Note: the PDK is modified. The flow below ran on IHP SG13G2 with a modified .lib file, in which the cells' delays, pin capacitances and power were randomly rescaled. The results are therefore not those of the original IHP SG13G2. The other PDK files (.lef, .gds, wire RC) are unchanged.

<file path="config.mk">
export PLATFORM = ihp-sg13g2
export DESIGN_NAME = stopwatch_controller
export DESIGN_NICKNAME = d
export VERILOG_FILES = /design/src/rtl/stopwatch_pkg.sv /design/src/rtl/stopwatch_controller_button_conditioner.sv /design/src/rtl/stopwatch_controller.sv
export SDC_FILE = /design/constraint.sdc
export NUM_CORES = 1
export LEC_CHECK = 0
export ABC_AREA = 0
export BUFFER_PORTS_ARGS = -buffer_cell sg13g2_buf_4
export CELL_PAD_IN_SITES_DETAIL_PLACEMENT = 2
export CELL_PAD_IN_SITES_GLOBAL_PLACEMENT = 2
export CORE_ASPECT_RATIO = 1.1
export CORE_MARGIN = 20
export CORE_UTILIZATION = 43
export CTS_CLUSTER_DIAMETER = 200
export CTS_CLUSTER_SIZE = 6
export DETAILED_ROUTE_END_ITERATION = 10
export LIB_FILES = /design/modified/sg13g2_stdcell_typ_1p20V_25C.lib
export PLACE_DENSITY_LB_ADDON = 0.1
export SLEW_MARGIN = 20
export SYNTH_ARGS = -nofsm -noshare
export SYNTH_HDL_FRONTEND = slang
export SYNTH_SLANG_ARGS = --single-unit
</file>
<file path="constraint.sdc">
create_clock -name clk -period 1.8 [get_ports clk]
set_clock_uncertainty 0.05 [all_clocks]
set_input_delay 0.09 -clock clk [delete_from_list [all_inputs] [get_ports clk]]
set_output_delay 0.09 -clock clk [all_outputs]
set_load 0.1 [all_outputs]
</file>
<file path="src/rtl/stopwatch_pkg.sv">
// Shared definitions for the stopwatch control sequencer.
//   state_t          : FSM encoding, also driven out on the debug state port
//   DEF_CLK_HZ       : default board clock frequency
//   DEF_TICK_HZ      : default count-enable rate
//   DEF_DEBOUNCE_CYCLES : default stable-level time before a button change is accepted
package stopwatch_pkg;

  typedef enum logic [1:0] {
    IDLE    = 2'b00,
    RUNNING = 2'b01,
    LAP     = 2'b10,
    PAUSED  = 2'b11
  } state_t;

  localparam int DEF_CLK_HZ          = 50_000_000;
  localparam int DEF_TICK_HZ         = 1;
  localparam int DEF_DEBOUNCE_CYCLES = 1_000_000;

endpackage

</file>
<file path="src/rtl/stopwatch_controller_button_conditioner.sv">
// button_conditioner: turns one raw asynchronous push-button into a clean
// debounced level and a single-cycle press pulse.
//   clk    in  system clock
//   reset  in  asynchronous active-low reset
//   raw_in in  raw active-high button
//   level  out debounced button level
//   press  out one-cycle pulse on each accepted rising edge of level
module button_conditioner #(
  parameter int DEBOUNCE_CYCLES = 1_000_000
) (
  input  logic clk,
  input  logic reset,
  input  logic raw_in,
  output logic level,
  output logic press
);

  localparam int CNT_W = (DEBOUNCE_CYCLES > 1) ? $clog2(DEBOUNCE_CYCLES) : 1;
  localparam logic [CNT_W-1:0] CNT_MAX = CNT_W'(DEBOUNCE_CYCLES - 1);

  logic             s1;
  logic             s2;
  logic             db;
  logic             db_d;
  logic [CNT_W-1:0] cnt;

  always_ff @(posedge clk or negedge reset) begin
    if (!reset) begin
      s1    <= 1'b0;
      s2    <= 1'b0;
      db    <= 1'b0;
      db_d  <= 1'b0;
      cnt   <= '0;
      press <= 1'b0;
    end else begin
      s1    <= raw_in;
      s2    <= s1;
      db_d  <= db;
      // press is registered off db so it lands one edge after db flips
      press <= db & ~db_d;
      if (s2 == db) begin
        cnt <= '0;
      end else if (cnt == CNT_MAX) begin
        db  <= s2;
        cnt <= '0;
      end else begin
        cnt <= cnt + 1'b1;
      end
    end
  end

  assign level = db;

endmodule

</file>
<file path="src/rtl/stopwatch_controller.sv">
// stopwatch_controller: start/stop/lap/clear sequencer for the stopwatch
// datapath. Conditions both buttons, runs the control FSM and divides the
// board clock into the count-enable tick.
//   clk            in  system clock
//   reset          in  asynchronous active-low reset
//   btn_start_stop in  raw start/stop button
//   btn_lap_clear  in  raw lap/clear button
//   tick           out one-cycle count enable, every TICK_DIV cycles while counting
//   count_clear    out one-cycle counter clear
//   display_freeze out high while a lap is held
//   running        out high in RUNNING or LAP
//   state          out current FSM state (debug)
//
// state   | meaning
// IDLE    | stopped, prescaler zeroed; lap button clears the counter
// RUNNING | counting, display live
// LAP     | counting, display frozen
// PAUSED  | stopped, partial second kept in the prescaler
module stopwatch_controller
  import stopwatch_pkg::*;
#(
  parameter int CLK_HZ          = DEF_CLK_HZ,
  parameter int TICK_HZ         = DEF_TICK_HZ,
  parameter int DEBOUNCE_CYCLES = DEF_DEBOUNCE_CYCLES
) (
  input  logic       clk,
  input  logic       reset,
  input  logic       btn_start_stop,
  input  logic       btn_lap_clear,
  output logic       tick,
  output logic       count_clear,
  output logic       display_freeze,
  output logic       running,
  output logic [1:0] state
);

  localparam int TICK_DIV = CLK_HZ / TICK_HZ;
  localparam int PRE_W    = $clog2(TICK_DIV);
  localparam logic [PRE_W-1:0] PRE_MAX = PRE_W'(TICK_DIV - 1);

  localparam logic [1:0] ST_IDLE    = IDLE;
  localparam logic [1:0] ST_RUNNING = RUNNING;
  localparam logic [1:0] ST_LAP     = LAP;
  localparam logic [1:0] ST_PAUSED  = PAUSED;

  logic             start_press;
  logic             lap_press;
  logic [1:0]       state_q;
  logic [1:0]       next_state;
  logic             clear_nxt;
  logic             counting;
  logic [PRE_W-1:0] pre;

  button_conditioner #(.DEBOUNCE_CYCLES(DEBOUNCE_CYCLES)) u_btn_start (
    .clk    (clk),
    .reset  (reset),
    .raw_in (btn_start_stop),
    .level  (),
    .press  (start_press)
  );

  button_conditioner #(.DEBOUNCE_CYCLES(DEBOUNCE_CYCLES)) u_btn_lap (
    .clk    (clk),
    .reset  (reset),
    .raw_in (btn_lap_clear),
    .level  (),
    .press  (lap_press)
  );

  // start_stop is tested first everywhere, so a simultaneous lap press is dropped
  always_comb begin
    next_state = state_q;
    clear_nxt  = 1'b0;
    case (state_q)
      ST_IDLE: begin
        if (start_press)    next_state = ST_RUNNING;
        else if (lap_press) clear_nxt  = 1'b1;
      end
      ST_RUNNING: begin
        if (start_press)    next_state = ST_PAUSED;
        else if (lap_press) next_state = ST_LAP;
      end
      ST_LAP: begin
        if (start_press)    next_state = ST_PAUSED;
        else if (lap_press) next_state = ST_RUNNING;
      end
      default: begin
        if (start_press) begin
          next_state = ST_RUNNING;
        end else if (lap_press) begin
          next_state = ST_IDLE;
          clear_nxt  = 1'b1;
        end
      end
    endcase
  end

  assign counting = (state_q == ST_RUNNING) || (state_q == ST_LAP);

  always_ff @(posedge clk or negedge reset) begin
    if (!reset) begin
      state_q        <= ST_IDLE;
      pre            <= '0;
      tick           <= 1'b0;
      count_clear    <= 1'b0;
      display_freeze <= 1'b0;
      running        <= 1'b0;
    end else begin
      state_q <= next_state;
      // tick follows the state we were in, even on a transition edge
      if (counting) begin
        pre <= (pre == PRE_MAX) ? '0 : pre + 1'b1;
      end else if (next_state == ST_IDLE) begin
        pre <= '0;
      end
      tick           <= counting && (pre == PRE_MAX);
      count_clear    <= clear_nxt;
      display_freeze <= (next_state == ST_LAP);
      running        <= (next_state == ST_RUNNING) || (next_state == ST_LAP);
    end
  end

  assign state = state_q;

endmodule
</file>
<file path="ihp-sg13g2_excerpts/config.mk">
# Excerpt of ihp-sg13g2/config.mk
# A value set with ?= is a default, which the design's own settings replace.
export DONT_USE_CELLS += \
sg13g2_lgcp_1 \
sg13g2_sighold \
sg13g2_slgcp_1 \
sg13g2_dfrbp_2
export MIN_ROUTING_LAYER    ?= Metal2
export MAX_ROUTING_LAYER    ?= Metal5
</file>
<file path="ihp-sg13g2_excerpts/tech.lef">
# Excerpt of ihp-sg13g2/lef/sg13g2_tech.lef
LAYER Metal2
  TYPE ROUTING ;
  DIRECTION VERTICAL ;
  PITCH 0.48 ;
  WIDTH 0.20 ;
END Metal2
LAYER Metal3
  TYPE ROUTING ;
  DIRECTION HORIZONTAL ;
  PITCH 0.42 ;
  WIDTH 0.20 ;
END Metal3
LAYER Metal4
  TYPE ROUTING ;
  DIRECTION VERTICAL ;
  PITCH 0.48 ;
  WIDTH 0.20 ;
END Metal4
LAYER Metal5
  TYPE ROUTING ;
  DIRECTION HORIZONTAL ;
  PITCH 0.42 ;
  WIDTH 0.20 ;
END Metal5
# Excerpt of ihp-sg13g2/lef/sg13g2_stdcell.lef
SITE CoreSite
  CLASS CORE ;
  SIZE 0.48 BY 3.78 ;
END CoreSite
</file>
<file path="ihp-sg13g2_excerpts/setRC.tcl">
# Excerpt of ihp-sg13g2/setRC.tcl
# kohm/um and pF/um, for estimates until the routed wires are extracted.
set_layer_rc -layer Metal2 -resistance 2.53519E-03 -capacitance 1.69121E-04
set_layer_rc -layer Metal3 -resistance 1.54329E-03 -capacitance 1.82832E-04
set_layer_rc -layer Metal4 -resistance 6.31424E-04 -capacitance 1.66454E-04
set_layer_rc -layer Metal5 -resistance 6.84051E-04 -capacitance 8.57431E-05
set_wire_rc -signal -resistance 2.07259E-03 -capacitance 1.73072E-04
set_wire_rc -clock -resistance 2.48603E-03 -capacitance 1.44812E-04
</file>
<file path="ihp-sg13g2_excerpts/modified/cells.lib">
/* modified .lib (not the original values) */
/* Excerpt of the modified library that the flow read. Cells: for some kinds of gate, the type with
   the most total area after synthesis of run 1. It also covers part of the worst setup path after
   synthesis of run 1. Delay tables are given for some arcs of that path, cut to the rows and
   columns near its slews and loads. Of an arc's conditions, only those that set its delay on the
   path are kept. The other tables are samples, cut to their first index points. Other cells,
   attributes and tables are omitted. */
/* /design/modified/sg13g2_stdcell_typ_1p20V_25C.lib (modified) */
library (sg13g2_stdcell_typ_1p20V_25C) {
  delay_model : table_lookup;
  capacitive_load_unit (1,pf);
  leakage_power_unit : "1pW";
  time_unit : "1ns";
  voltage_unit : "1V";
  nom_voltage : 1.2;
  power_lut_template (POWER_7x7ds1) {
    variable_1 : input_transition_time;
    variable_2 : total_output_net_capacitance;
  }
  lu_table_template (TIMING_DELAY_7x7ds1) {
    variable_1 : input_net_transition;
    variable_2 : total_output_net_capacitance;
  }
  power_lut_template (passive_POWER_7x1ds1) {
    variable_1 : input_transition_time;
  }
  cell (sg13g2_a221oi_1) {
    area : 14.5152;
    cell_leakage_power : 75.7709;
    pin (Y) {
      direction : "output";
      function : "!((A1*A2)+(B1*B2)+C1)";
      timing () {
        related_pin : "B1";
        timing_sense : negative_unate;
        timing_type : combinational;
        when : "(A1 * !A2 * B2 * !C1)";
        cell_rise (TIMING_DELAY_7x7ds1) {
          index_1 ("0.0186, 0.0966");
          index_2 ("0.001, 0.0234, 0.039");
          values ( \
            "0.0954356, 0.296232, 0.433787", \
            "0.122105, 0.32595, 0.464102" \
          );
        }
      }
    }
    pin (A1) {
      direction : "input";
      capacitance : 0.0034412;
    }
    pin (A2) {
      direction : "input";
      capacitance : 0.00348287;
    }
    pin (B1) {
      direction : "input";
      capacitance : 0.00339245;
    }
    pin (B2) {
      direction : "input";
      capacitance : 0.00350388;
    }
    pin (C1) {
      direction : "input";
      capacitance : 0.00331284;
    }
  }
  cell (sg13g2_and2_1) {
    area : 9.072;
    pin (X) {
      direction : "output";
      function : "(A*B)";
      timing () {
        related_pin : "A";
        timing_sense : positive_unate;
        timing_type : combinational;
        cell_rise (TIMING_DELAY_7x7ds1) {
          index_1 ("0.174, 0.3294, 0.6408");
          index_2 ("0.001, 0.0234");
          values ( \
            "0.124395, 0.197803", \
            "0.155445, 0.231886", \
            "0.196846, 0.28084" \
          );
        }
      }
    }
    pin (A) {
      direction : "input";
      capacitance : 0.00259341;
    }
    pin (B) {
      direction : "input";
      capacitance : 0.00258684;
    }
  }
  cell (sg13g2_and4_1) {
    area : 14.5152;
    cell_leakage_power : 85.069;
    pin (X) {
      direction : "output";
      function : "(A*B*C*D)";
    }
    pin (A) {
      direction : "input";
      capacitance : 0.00241717;
    }
    pin (B) {
      direction : "input";
      capacitance : 0.00254571;
    }
    pin (C) {
      direction : "input";
      capacitance : 0.00254101;
    }
    pin (D) {
      direction : "input";
      capacitance : 0.00254913;
    }
  }
  cell (sg13g2_buf_1) {
    area : 7.2576;
    cell_leakage_power : 71.7061;
    pin (X) {
      direction : "output";
      function : "A";
      timing () {
        related_pin : "A";
        timing_sense : positive_unate;
        timing_type : combinational;
        cell_rise (TIMING_DELAY_7x7ds1) {
          index_1 ("0.0186, 0.0966");
          index_2 ("0.001, 0.0234");
          values ( \
            "0.0447308, 0.103784", \
            "0.0746769, 0.134305" \
          );
        }
      }
    }
    pin (A) {
      direction : "input";
      capacitance : 0.00237656;
    }
  }
  cell (sg13g2_dfrbpq_1) {
    area : 48.9888;
    cell_leakage_power : 260.363;
    pin (Q) {
      direction : "output";
      function : "IQ";
      timing () {
        related_pin : "CLK";
        timing_sense : non_unate;
        timing_type : rising_edge;
        cell_rise (TIMING_DELAY_7x7ds1) {
          index_1 ("0.0186, 0.0966");
          index_2 ("0.108, 0.18");
          values ( \
            "0.574918, 0.825881", \
            "0.622776, 0.873899" \
          );
        }
      }
    }
    pin (CLK) {
      direction : "input";
      capacitance : 0.00276968;
      internal_power () {
        rise_power (passive_POWER_7x1ds1) {
          index_1 ("0.0186, 0.0966, 0.174");
          values ( \
            "0.0182272, 0.0175898, 0.0176334" \
          );
        }
      }
    }
    pin (D) {
      direction : "input";
      capacitance : 0.00141962;
    }
    pin (RESET_B) {
      direction : "input";
      capacitance : 0.00508666;
    }
    ff (IQ,IQN) {
      clear : "RESET_B'";
      clocked_on : "CLK";
      next_state : "D";
    }
  }
  cell (sg13g2_inv_1) {
    area : 5.4432;
    cell_leakage_power : 28.9815;
    pin (Y) {
      direction : "output";
      function : "!(A)";
      timing () {
        related_pin : "A";
        timing_sense : negative_unate;
        timing_type : combinational;
        cell_rise (TIMING_DELAY_7x7ds1) {
          index_1 ("0.0186, 0.0966, 0.174");
          index_2 ("0.001, 0.0234, 0.039");
          values ( \
            "0.0220042, 0.0908397, 0.137107", \
            "0.0426217, 0.136296, 0.184406", \
            "0.0529215, 0.172302, 0.226024" \
          );
        }
      }
    }
    pin (A) {
      direction : "input";
      capacitance : 0.00312552;
    }
  }
  cell (sg13g2_mux2_1) {
    area : 18.144;
    cell_leakage_power : 192.144;
    pin (X) {
      direction : "output";
      function : "(!S*A0)+(S*A1)";
      timing () {
        related_pin : "A0";
        timing_sense : positive_unate;
        timing_type : combinational;
        cell_rise (TIMING_DELAY_7x7ds1) {
          index_1 ("0.0186, 0.0966");
          index_2 ("0.001, 0.0234");
          values ( \
            "0.0948702, 0.179673", \
            "0.137516, 0.222718" \
          );
        }
      }
    }
    pin (A0) {
      direction : "input";
      capacitance : 0.00272494;
    }
    pin (A1) {
      direction : "input";
      capacitance : 0.00282692;
    }
    pin (S) {
      direction : "input";
      capacitance : 0.0049493;
    }
  }
  cell (sg13g2_nand3_1) {
    area : 9.072;
    cell_leakage_power : 65.3886;
    pin (Y) {
      direction : "output";
      function : "!(A*B*C)";
      timing () {
        related_pin : "C";
        timing_sense : negative_unate;
        timing_type : combinational;
        cell_fall (TIMING_DELAY_7x7ds1) {
          index_1 ("0.0186, 0.0966");
          index_2 ("0.001, 0.0234");
          values ( \
            "0.053722, 0.180962", \
            "0.0779193, 0.210337" \
          );
        }
      }
    }
    pin (A) {
      direction : "input";
      capacitance : 0.00293737;
    }
    pin (B) {
      direction : "input";
      capacitance : 0.00306968;
    }
    pin (C) {
      direction : "input";
      capacitance : 0.00303875;
    }
  }
  cell (sg13g2_nor2_1) {
    area : 7.2576;
    cell_leakage_power : 42.291;
    pin (Y) {
      direction : "output";
      function : "!(A+B)";
      timing () {
        related_pin : "A";
        timing_sense : negative_unate;
        timing_type : combinational;
        cell_rise (TIMING_DELAY_7x7ds1) {
          index_1 ("0.0186, 0.0966, 0.174");
          index_2 ("0.001, 0.0234");
          values ( \
            "0.0369142, 0.152167", \
            "0.0577373, 0.179555", \
            "0.0690518, 0.203452" \
          );
        }
      }
      internal_power () {
        related_pin : "B";
        rise_power (POWER_7x7ds1) {
          index_1 ("0.0186, 0.0966");
          index_2 ("0.001, 0.0234, 0.039");
          values ( \
            "0.00221144, 0.00262507, 0.00262755", \
            "0.00212886, 0.0023743, 0.00240947" \
          );
        }
      }
    }
    pin (A) {
      direction : "input";
      capacitance : 0.00325353;
    }
    pin (B) {
      direction : "input";
      capacitance : 0.00312339;
    }
  }
  cell (sg13g2_o21ai_1) {
    area : 9.072;
    cell_leakage_power : 79.7832;
    pin (Y) {
      direction : "output";
      function : "!((A1+A2)*B1)";
      timing () {
        related_pin : "A1";
        timing_sense : negative_unate;
        timing_type : combinational;
        cell_rise (TIMING_DELAY_7x7ds1) {
          index_1 ("0.0186, 0.0966, 0.174");
          index_2 ("0.001, 0.0234");
          values ( \
            "0.062831, 0.210209", \
            "0.0896274, 0.24067", \
            "0.107051, 0.266739" \
          );
        }
      }
    }
    pin (A1) {
      direction : "input";
      capacitance : 0.00387728;
    }
    pin (A2) {
      direction : "input";
      capacitance : 0.00384169;
    }
    pin (B1) {
      direction : "input";
      capacitance : 0.00369107;
    }
  }
  cell (sg13g2_or4_1) {
    area : 14.5152;
    cell_leakage_power : 95.5639;
    pin (X) {
      direction : "output";
      function : "(A+B+C+D)";
      timing () {
        related_pin : "A";
        timing_sense : positive_unate;
        timing_type : combinational;
        cell_rise (TIMING_DELAY_7x7ds1) {
          index_1 ("0.0186, 0.0966");
          index_2 ("0.001, 0.0234");
          values ( \
            "0.072954, 0.148166", \
            "0.11948, 0.194527" \
          );
        }
      }
    }
    pin (A) {
      direction : "input";
      capacitance : 0.00225143;
    }
    pin (B) {
      direction : "input";
      capacitance : 0.00217252;
    }
    pin (C) {
      direction : "input";
      capacitance : 0.00214402;
    }
    pin (D) {
      direction : "input";
      capacitance : 0.00207259;
    }
  }
  cell (sg13g2_xnor2_1) {
    area : 14.5152;
    pin (Y) {
      direction : "output";
      function : "!(A^B)";
      timing () {
        related_pin : "A";
        timing_sense : non_unate;
        timing_type : combinational;
        cell_fall (TIMING_DELAY_7x7ds1) {
          index_1 ("0.6408, 1.263");
          index_2 ("0.0234, 0.039");
          values ( \
            "0.42105, 0.53252", \
            "0.568911, 0.714091" \
          );
        }
      }
    }
    pin (A) {
      direction : "input";
      capacitance : 0.00635262;
    }
    pin (B) {
      direction : "input";
      capacitance : 0.00574979;
    }
  }
  cell (sg13g2_xor2_1) {
    area : 14.5152;
    cell_leakage_power : 110.89;
    pin (X) {
      direction : "output";
      function : "(A^B)";
      internal_power () {
        related_pin : "B";
        rise_power (POWER_7x7ds1) {
          index_1 ("0.0186, 0.0966");
          index_2 ("0.001, 0.0234");
          values ( \
            "0.0071989, 0.00677472", \
            "0.00649292, 0.00643668" \
          );
        }
      }
    }
    pin (A) {
      direction : "input";
      capacitance : 0.00649216;
    }
    pin (B) {
      direction : "input";
      capacitance : 0.00580324;
    }
  }
}
</file>
Results with the modified .lib:
Yosys cells after proc, flatten, opt, wreduce, memory -nomap -nowiden
Index checks and enable logic that the tools add are counted.
Word-level totals
  register bits after elaboration: 82
  logic and storage cells: 63
Cells by class
  add/sub/neg operators: 3
  equality and inequality tests: 9
  muxes and demuxes: 18
  bitwise gates (word level): 6
  reduce and logical (&&, ||, !) cells: 9
Operators by type and width (count)
  two-way mux 20 bit: 4
  two-way mux 26 bit: 3
  adder 20 x 1 -> 20 bit (second input constant): 2
  equality test 20 bit (second input constant): 2
  adder 26 x 1 -> 26 bit (second input constant): 1
  equality test 26 bit (second input constant): 1
  two-way mux 2 bit: 7
  case mux 2 bit (3 select lines): 1
  equality test 2 x 1 -> 1 bit (second input constant): 2
  equality test 2 bit (second input constant): 2
  zero test 2 bit: 2
  inverter 1 bit: 4
  AND reduction 2 bit: 2
  two-way mux 1 bit: 3
  AND 1 bit: 2
  equality test 1 bit: 2
  logical OR 1 bit: 2
  nonzero test 2 bit: 1
  OR reduction 2 bit: 1
  logical AND 1 bit: 1

Longest topological paths before layout
Gate-level depths: netlist of run 1.
  depth after elaboration: 6
  gate-level depth with buffers: 8
  gate-level depth less buffers: 5

Cells and area by module
A second synthesis of run 1 with hierarchy kept.
Second synthesis, totals
  cell total of the unflattened synthesis: 457
  area, all modules: 7714.6 um^2
Modules (own cells, without submodules)
  button_conditioner: instances 2, cells an instance 121, area each 2211.8 um^2, seq. area each 1224.7 um^2
  stopwatch_controller: instances 1, cells an instance 215, area each 3291.1 um^2, seq. area each 1567.6 um^2

Worst setup path before layout of run 1
Ideal clock, no wire load.
  kind: flip-flop to flip-flop
  start: reg state_q[0] (netlist: state[0])
  end: reg pre[11]
  library setup time: 0.174 ns
  arrival: 1.720 ns
  data required time: 1.576 ns
  setup slack: -0.144 ns
  cell stages (with the launch flop): 6
  path buffers: 0
  clock period less this slack: 1.944 ns
  path through: dfrbpq_1 -> xnor2_1 -> a22oi_1 -> and2_1 -> nand3_1 -> a221oi_1
Between the ends
  longest elaborated chain between the ends: 5
RTL lines
  start, declared: RTL line stopwatch_controller.sv:48  | logic [1:0] state_q;
  start signal, assigned: RTL line stopwatch_controller.sv:109  | state_q <= next_state;
  two-way mux 2 bit, on equally long branches: RTL line stopwatch_controller.sv:90, stopwatch_controller.sv:81, stopwatch_controller.sv:85
  two-way mux 2 bit, on equally long branches: RTL line stopwatch_controller.sv:88, stopwatch_controller.sv:80, stopwatch_controller.sv:84
  case mux 2 bit (3 select lines): RTL line stopwatch_controller.sv:74  | case (state_q)
  zero test 2 bit: RTL line stopwatch_controller.sv:113  | end else if (next_state == ST_IDLE) begin
  nonzero test 2 bit (no line)
  end signal, assigned: RTL line stopwatch_controller.sv:112  | pre <= (pre == PRE_MAX) ? '0 : pre + 1'b1;
  end, declared: RTL line stopwatch_controller.sv:52  | logic [PRE_W-1:0] pre;
Several ways; a longest one is shown, not always the timed one.
A chain may end at the register's enable or synchronous reset.

Worst setup path after layout of run 1
  start: reg pre[0]
  end: reg pre[24]
Between the ends
  longest elaborated chain between the ends: 3
RTL lines
  adder 26 x 1 -> 26 bit / equality test 26 bit (equally long branches): RTL line stopwatch_controller.sv:112
  two-way mux 26 bit (*): RTL line stopwatch_controller.sv:112
  two-way mux 26 bit (*): RTL line stopwatch_controller.sv:111  | if (counting) begin
Mark *: on every way between the ends. The rest lies on a longest branch, timed or not.

Cells and area after synthesis of run 1, for the excerpt's cell types
Cells by type
  dfrbpq_1: count 82, area 4017.1 um^2
  nor2_1: count 58, area 420.9 um^2
  xor2_1: count 28, area 406.4 um^2
  xnor2_1: count 25, area 362.9 um^2
  nand3_1: count 31, area 281.2 um^2
  and4_1: count 10, area 145.2 um^2
  o21ai_1: count 13, area 117.9 um^2
  buf_1: count 14, area 101.6 um^2
  inv_1: count 17, area 92.5 um^2
  a221oi_1: count 5, area 72.6 um^2
  and2_1: count 8, area 72.6 um^2
  or4_1: count 5, area 72.6 um^2
  mux2_1: count 3, area 54.4 um^2
  other types (17): count 108, area 1113.9 um^2
  all cells: count 407, area 7331.8 um^2

Slew, load and delay along the worst setup path after synthesis of run 1
Ideal clock, no wire load.
Launch
  kind: flip-flop to flip-flop
  launch clock arrival: 0.0000 ns
Arcs
  dfrbpq_1: arc CLK -> Q, transitions rise -> rise, input transition 0.0000 ns, fanout 8, load 0.1268 pF, cell delay 0.6290 ns
  xnor2_1: arc A -> Y, transitions rise -> fall, input transition 0.6525 ns, fanout 8, load 0.0264 pF, cell delay 0.4451 ns
  a22oi_1: arc B1 -> Y, transitions fall -> rise, input transition 0.3057 ns, fanout 6, load 0.0201 pF, cell delay 0.2856 ns
  and2_1: arc A -> X, transitions rise -> rise, input transition 0.2434 ns, fanout 2, load 0.0089 pF, cell delay 0.1648 ns
  nand3_1: arc C -> Y, transitions rise -> fall, input transition 0.0581 ns, fanout 1, load 0.0034 pF, cell delay 0.0799 ns
  a221oi_1: arc B1 -> Y, transitions fall -> rise, input transition 0.0659 ns, fanout 1, load 0.0014 pF, cell delay 0.1153 ns
At the end point
  arrival: 1.7197 ns
  data required time: 1.5761 ns
  setup slack: -0.1436 ns

Results with the modified .lib:
==> results of run 1 <==
[power by group through the flow]
stage          clock (mW)  sequential, mW  combinational [mW]
2_1_floorplan           0            4.14              0.0176
3_3_place_gp            0            4.14              0.0590
3_5_place_dp            0            4.14              0.0608
4_1_cts              1.79            4.10              0.0674
5_1_grt              1.87            4.09              0.0727
6_report             1.75            4.10              0.0652
[layout make-up]
cell class	count	area, µm²	area share, %
repair buffers	46	430	5.31
clock buffers	31	519	6.40
flip-flops and latches	82	4020	49.6
multi-input cells	290	3040	37.5
inverters	17	92.5	1.14
[layer usage]
layer	share of wire [%]	routed length [µm]	GRT usage (%)
Metal4	1.7	201	0
Metal3	39	4730	8.56
Metal2	59	7070	16.1
Metal5	0	0	0
[logic make-up (layout without fill, tap and decap cells)]
kind of cell              count (synthesis)  in the layout
buffers and inverters                    35             94
AOI/OAI and AO/OA                        29             29
xor gates and xnor gates                 53             53
and+or+nand+nor                         205            205
muxes                                     3              3
DFF                                      82             82
[Yosys cell counts, types with 3 or more instances]
| library cell | count | area (µm²) |
|---|---|---|
| sg13g2_dfrbpq_1 | 82 | 4020 |
| sg13g2_nor2_1 | 58 | 421 |
| sg13g2_nand3_1 | 31 | 281 |
| sg13g2_xor2_1 | 28 | 406 |
| sg13g2_nand2_1 | 27 | 196 |
| sg13g2_xnor2_1 | 25 | 363 |
| sg13g2_nand4_1 | 23 | 250 |
| sg13g2_inv_1 | 17 | 92.5 |
| sg13g2_buf_1 | 14 | 102 |
| sg13g2_o21ai_1 | 13 | 118 |
| sg13g2_and4_1 | 10 | 145 |
| sg13g2_nor4_1 | 9 | 98.0 |
| sg13g2_and2_1 | 8 | 72.6 |
| sg13g2_nor2b_1 | 7 | 63.5 |
| sg13g2_and3_1 | 6 | 76.2 |
| sg13g2_a221oi_1 | 5 | 72.6 |
| sg13g2_a22oi_1 | 5 | 54.2 |
| sg13g2_nand2b_1 | 5 | 45.4 |
| sg13g2_or3_1 | 5 | 63.5 |
| sg13g2_or4_1 | 5 | 72.6 |
| sg13g2_a21oi_1 | 4 | 36.3 |
| sg13g2_nand3b_1 | 4 | 50.8 |
| sg13g2_nor3_1 | 4 | 36.3 |
| sg13g2_mux2_1 | 3 | 54.4 |
[final timing paths]
| check | from | endpoint | slack (ps) |
|---|---|---|---|
| worst max-delay path | pre[0]$_DFFE_PN0P_ | pre[24]$_DFFE_PN0P_ | 190 |
| worst min-delay path | btn_start_stop | u_btn_start.s1$_DFF_PN0_ | 170 |
| worst max register to register | pre[0]$_DFFE_PN0P_ | pre[24]$_DFFE_PN0P_ | 190 |
| worst min register to register | u_btn_lap.s1$_DFF_PN0_ | u_btn_lap.s2$_DFF_PN0_ | 200 |
| max in group asynchronous | reset | u_btn_start.cnt[1]$_DFF_PN0_ | 840 |
| min in group asynchronous | reset | pre[8]$_DFFE_PN0P_ | 310 |
[repair_timing]
| action | CTS | global route |
|---|---|---|
| setup endpoints to repair | 0 | 0 |
| resized for setup | 0 | 0 |
| setup buffers | 0 | 0 |
| hold endpoints to repair | 6 | 0 |
| hold buffers | 3 | 0 |
[sequential cells by signal, summed over array words and instances (netlist names)]
name and count:
state 2, u_btn_lap.db_d 1, u_btn_start.s1 1, u_btn_lap.press 1
count_clear 1, running 1, u_btn_start.press 1, u_btn_lap.cnt 20
pre 26, u_btn_start.db_d 1, display_freeze 1, u_btn_lap.s2 1
u_btn_lap.s1 1, tick 1, u_btn_lap.level 1, u_btn_start.s2 1
u_btn_start.level 1, u_btn_start.cnt 20
==> results.md, run 1 <==
Worst setup path:
- The cell type with the highest occurrence count on the critical path is sg13g2_nand3_1.
- The worst setup path is launched from a flip-flop.
- The standard cell with the maximum stage delay on the critical path is sg13g2_nor4_2.
- The number of cell instances on the worst register-to-register path is 5.
- The worst setup path is of the reg2reg kind.
- STA puts the critical path data required time at 1900 ps.
- The sum of buffers and inverters on the critical path is 0.
- The critical path endpoint category is a flip-flop.
- The kind of cell adding the most delay to the critical path is simple AND/OR/NAND/NOR gates.
- In this run the worst path has a maximum fanout of 7.
- The critical path goes through nand3_1 -> nor4_2 -> and4_1 -> nand3_1 -> mux2_1.
- In this run the number of cells on the critical path is 5.
- The arrival time reported for the critical path endpoint is 1710 ps.
- In this design, the stage delay of the slowest critical-path cell is 320 ps.

Floorplanning:
- The die covers 29100 µm².
- The effective utilization at floorplan is 44.6%.
- The number of well taps is 0.
- 10 I/O pins were placed.
- The floorplan die width is 165 µm.
- The region available for standard cell placement spans 16400 µm².
- The height of the die is 177 µm.
- Row generation in the floorplan step produced 35 rows.

Synthesis:
- The count of unique library cells instantiated by Yosys is 30.
- The flip-flop cell with the highest count after synthesis is sg13g2_dfrbpq_1.
- For this run, the number of Yosys warnings is 1.
- After Yosys synthesis, and, or, nand and nor cells account for 26.1% of the synthesized area.
- After synthesis the cells add up to 7330 µm².
- The post-synthesis compound-gate area fraction is 4.18%.
- Of the total synthesized cell area, the portion taken by XOR and XNOR cells is 10.5%.
- The number of instances in the synthesized netlist is 407.
- Synthesis inferred 82 register bits.
- After synthesis, the mean cell area works out to 18.0 µm².
- By area, the combinational part of the netlist is dominated by simple AND/OR/NAND/NOR gates.
- The number of nets in the synthesized netlist is 411.
- The share of cell area taken by muxes after synthesis is 0.742%.
- The sequential share of the synthesized area is 54.8%.

STA:
- Setup repair after global routing left no endpoint under its margin.
- The final period utilization is 89.4%.
- The count of endpoints failing hold in the final timing report is 0.
- The final hold slack is 174 ps.
- The max-fanout violation count is 1.
- Setup violations remaining at the end of the flow were counted as 0.
- For the final routed database, the setup TNS stands at 0 ps.
- The minimum setup slack in the final design is 191 ps.
- Timing would allow up to 622 MHz.
- The number of max-slew violations in the final report is 0.
- The worst pin sits at a relative slew slack of 83.8%.
- For the pin with the worst max-slew slack, the measured transition is 406 ps.
- Subtracting the final worst setup slack from the clock period gives 1610 ps.

Global routing:
- The initial antenna violation count came to 0.
- In the global route stage, overall resource usage came out at 5.97%.
- Entering global routing, the biggest net connects 17 pins.
- The first global-routing pass estimated 20200 µm of wire.
- The via count of the first global-routing pass came to 3211.
- Summed over all layers, the global routing overflow is 0.

Run:
- Max-cap violations in this run came to 0.

Clock network:
- The clock edge transition at the registers on the reported setup and hold paths is 30 ps.
- The TritonCTS buffer count is 17.
- The clock passes through at most 2 buffers.
- CTS placed an instance of sg13g2_buf_4 at the clock tree root.
- TritonCTS built the clock tree.
- The number of clock sinks is 82.
- The clock network latency to the later pin of the worst-skew pair is 300 ps.
- The H-tree was split into 4 levels.

Worst hold path:
- The class of the tightest hold or removal check is in2reg.
- The cell count of the worst hold path is 2.

Outcome:
- The final reports fail on max-fanout violations.
- The run finished, with violations left.

Cells and area:
- The final non-filler cell total is 466.
- In the layout the commonest cells are sg13g2_dfrbpq_1, sg13g2_nor2_1, sg13g2_buf_1.
- The area added between synthesis and finish is 10.5%.
- Of the cells placed in the final design, the portion with a size suffix greater than 1 is 9.66%.
- Cells fill 49.3% of the core in the end.
- After filler insertion, the fill cell instance count of the layout stands at 1019.
- The count of nets after finishing is 458.
- The library cell used most frequently in the layout, excluding fill and tap cells, is sg13g2_dfrbpq_1.
- The number of antenna diodes is 0.
- The finished layout cell area is 8100 µm².

Power and ir drop:
- The standby leakage power is 359 nW.
- The relative contribution of sequential cells to total power is 69.2%.
- The switching share of power is 9.23%.
- Combinational logic is responsible for 1.1% of the overall power.
- Power comes to 5.92 mW.
- Power spread over the standard cell area amounts to 730 nW/µm².
- For this design the total switching power over the nets is 546 µW.
- The largest voltage drop on the vdd net is 12.3 mV.
- Internal power comes to 5.37 mW.
- The clock network fraction of design power is 29.6%.

Detailed routing:
- The number of DRC violations after detailed routing is 0.
- The detailed-routing iteration count for the pre-antenna-repair pass is 4.
- Summed over all layers, the routed wires come to 12000 µm.
- The mean routed wirelength per cell is 25.8 µm.
- In this run, the number of DRC markers left after iteration 0 of detailed routing was 111.
- Dividing the detail-routed via count by the number of cells gives 6.42.
- In this run the remaining antenna-violating nets after routing total 0.
- The routed layout has 2990 vias.

Place:
- The count of input and output buffers is 9.
- Routability-driven placement finished with a final weighted congestion of 0.461.
- The placed wire-length estimate is 8880 µm.
- The number of placed instances, taps included, is 432.
- The cell area after placement is 7540 µm².
- The worst setup slack before clock tree synthesis is 219 ps.
Note: power is estimated with default switching activity, not from simulation.
==> run 2: changes to the inputs <==
--- a/config.mk
+++ b/config.mk
@@ -18,4 +18,5 @@
 export LIB_FILES = /design/modified/sg13g2_stdcell_typ_1p20V_25C.lib
 export PLACE_DENSITY_LB_ADDON = 0.1
+export REMOVE_ABC_BUFFERS = 1
 export SLEW_MARGIN = 20
 export SYNTH_ARGS = -nofsm -noshare
==> constraint.sdc (replaced) <==
create_clock -name clk -period 1.8 [get_ports clk]
set_clock_uncertainty 0.05 [all_clocks]
set_input_delay 0.36 -clock clk [delete_from_list [all_inputs] [get_ports clk]]
set_output_delay 0.36 -clock clk [all_outputs]
set_load 0.1 [all_outputs]
Results with the modified .lib:
==> run 2 against run 1 <==
Compared with the run above: sequential cell count stayed put; total power hardly changed; largest cell class unchanged; clock power hardly changed; first-iteration DRC count is 1.8% higher; setup slack worse by 6.3 ps; register-to-register slack hardly changed; highest routed layer unchanged; critical path type unchanged; the run still ends with max-fanout violations unresolved.
==> results.md, run 2 (synthesized netlist as in run 1, its figures left out) <==
Outcome:
- The run finished, with violations left.
- The checks that failed: max-fanout violations.

Worst setup path:
- By startpoint and endpoint, the worst setup path is classified as reg2reg.
- The arrival time reported for the critical path endpoint is 1700 ps (about the same).
- The required time at the endpoint of the critical path is 1890 ps (about the same).
- The biggest fanout along the worst timing path came to 7 (unchanged).
- The critical path endpoint category is a flip-flop.
- The element type at the critical path start is a flip-flop.

Clock network:
- The number of H-tree levels is 4 (unchanged).
- The cell chosen for the clock root is sg13g2_buf_4.
- The number of hold buffers added after cts is 0 (-3).
- TritonCTS built the clock tree.
- The clock edge transition at the registers on the reported setup and hold paths is 30 ps (about the same).
- The post-cts resize count was 0 (unchanged).
- The number of clock sinks is 82 (unchanged).
- The buffer depth of the longest clock path came to 2 (unchanged).
- The clock network latency to the later pin of the worst-skew pair is 300 ps (about the same).
- The TritonCTS buffer count is 17 (unchanged).
- The number of setup buffers added after CTS is 0 (unchanged).

Detailed routing:
- The mean routed wirelength per cell was 26.1 µm (+1.5%).
- The Metal3 wire length came to 4790 µm (+1.3%).
- The total routed wirelength came to 12200 µm (+1.7%).
- The number of nets with antenna violations after detailed routing is 0 (unchanged).
- The detailed-routing wirelength on Metal2 was 7350 µm (+3.9%).
- The via count is 2957 (-1.1%).
- The via density per instance came to 6.33 (-1.3%).
- The detailed-routing iteration count for the pre-antenna-repair pass is 4 (unchanged).
- The Metal4 wire length is 64 µm (-68%).
- The number of DRC violations after detailed routing is 0 (unchanged).
- The first-iteration detailed-routing DRC count came to 113 (+1.8%).

STA:
- The final period utilization was 89.7% (+0.35 points).
- Setup repair after global routing left no endpoint under its margin.
- The pin slew with the least headroom to its limit is 419 ps (+13.3 ps).
- The number of setup violations in the final report was 0 (unchanged).
- The final critical delay including setup and external delays was 1610 ps (+6.28 ps).
- The max-fanout violation count came to 1 (unchanged).
- The maximum frequency from static timing analysis is 619 MHz (-0.39%).
- The number of max-slew violations in the final report was 0 (unchanged).
- The max-slew headroom at the worst pin is 83.3% (-0.53 points).
- The count of endpoints failing hold in the final timing report is 0 (unchanged).
- The final sum of negative setup slack was 0 ps (unchanged).

Cells and area:
- pre holds more flip-flops than any other register.
- The final non-filler cell total is 467 (+0.21%).
- The area added between synthesis and finish is 10.2%.
- In the layout the commonest cells are sg13g2_dfrbpq_1, sg13g2_nor2_1, sg13g2_buf_1.
- The commonest non-fill, non-tap cell in the layout is sg13g2_dfrbpq_1.
- The count of filler cells inserted in the layout is 1022 (+0.29%).
- The number of antenna diodes is 0 (unchanged).
- The largest registers in the layout are pre (26), u_btn_lap.cnt (20), u_btn_start.cnt (20).
- The fraction of final layout cells with drive strength greater than 1 was 9.21% (-0.45 points).
- The register area came to 4020 µm² (about the same).
- The number of flip-flops under the largest register name came to 26 (unchanged).
- The count of nets after finishing is 459 (+0.22%).
- The combined area of the multi-input logic cells was 3040 µm² (unchanged).

Floorplanning:
- The height of the die was 177 µm (unchanged).
- The core outline area is 16400 µm² (unchanged).
- The number of top-level design ports came to 10 (unchanged).
- The floorplan die width is 165 µm (unchanged).
- The floorplan die area is 29100 µm² (unchanged).
- The effective utilization at floorplan is 44.6% (unchanged).
- The number of well taps is 0 (unchanged).
- The number of placement rows is 35 (unchanged).

Global routing:
- The first-pass GRT wire length is 20600 µm (+1.9%).
- The total congestion overflow was 0 (unchanged).
- The initial antenna violation count was 0 (unchanged).
- The total global-route track usage is 6.08% (+0.11 points).
- The largest net degree at the start of global routing is 17 (unchanged).
- The via count of the first global-routing pass is 3246 (+1.1%).

Place:
- The count of input and output buffers was 9 (unchanged).
- The instance count after placement with tap cells included is 436 (+0.93%).
- The weighted congestion at the end of routability-driven global placement is 0.466 (+1.2%).
- The placed wire-length estimate is 9080 µm (+2.2%).

Worst hold path:
- The class of the tightest hold or removal check is in2reg.

Power and ir drop:
- The largest voltage drop on the vdd net is 13.2 mV (+8.0%).
- The power density normalized to cell area is 732 nW/µm² (+0.24%).
- The standby leakage power is 358 nW (-0.24%).

Run:
- The max-cap check violation count came to 0 (unchanged).
run 2: cell types whose count changed in the layout (fill, tap and decap cells not counted), sizes merged:
cell / change
dlygate4sd3: -3
buf: +4
run 2: power by group:
group,switching (mW),internal (mW)
clock,0.501,1.26
sequential,0.00949,4.09
combinational,0.0374,0.0215
total,0.548,5.37
run 2: per-stage QoR:
| step | setup WS, ps | util [%] | hold slack, ps | power, mW | area [µm²] |
|---|---|---|---|---|---|
| floorplan | -504 | - | 183 | 4.15 | 7150 |
| global placement | 280 | 46.0 | 188 | 4.20 | 7560 |
| detailed placement | 211 | 46.0 | 186 | 4.20 | 7560 |
| CTS | 157 | 49.1 | 78.8 | 5.95 | 8080 |
| global route | 54.6 | 49.1 | 67.0 | 6.03 | 8080 |
| finish | 185 | 49.1 | 96.8 | 5.91 | 8080 |
run 2: final timing paths:
check,start,end,slack (ps),cells after the start
worst max-delay path,u_btn_start.cnt[0]$_DFF_PN0_,u_btn_start.cnt[19]$_DFF_PN0_,190,6
min in group asynchronous,reset,u_btn_lap.s1$_DFF_PN0_,340,2
worst min register to register,u_btn_start.s1$_DFF_PN0_,u_btn_start.s2$_DFF_PN0_,200,0
worst min-delay path,btn_lap_clear,u_btn_lap.s1$_DFF_PN0_,100,1
max in group asynchronous,reset,pre[22]$_DFFE_PN0P_,980,3
worst max register to register,u_btn_start.cnt[0]$_DFF_PN0_,u_btn_start.cnt[19]$_DFF_PN0_,190,6
run 2: layer usage:
layer | track usage, % | up-vias | part of all wire (%)
Metal1 | - | 1582 | -
Metal2 | 16.5 | 1356 | 60
Metal3 | 8.63 | 19 | 39
Metal4 | 0 | 0 | 0.52
Metal5 | 0 | - | 0
run 2: layout make-up:
cell class | count | area share [%]
Clock buffer | 31 | 6.42
Inverter | 17 | 1.15
Multi-Input combinational cell | 290 | 37.7
Sequential cell | 82 | 49.7
Timing Repair Buffer | 47 | 5.07
run 2: critical path: stages, from the launching register on:
cell             delay, ps
sg13g2_dfrbpq_1        280
sg13g2_and4_1          290
sg13g2_and4_1          290
sg13g2_nand4_1         130
sg13g2_buf_1           150
sg13g2_or3_1           170
sg13g2_a21oi_1          90
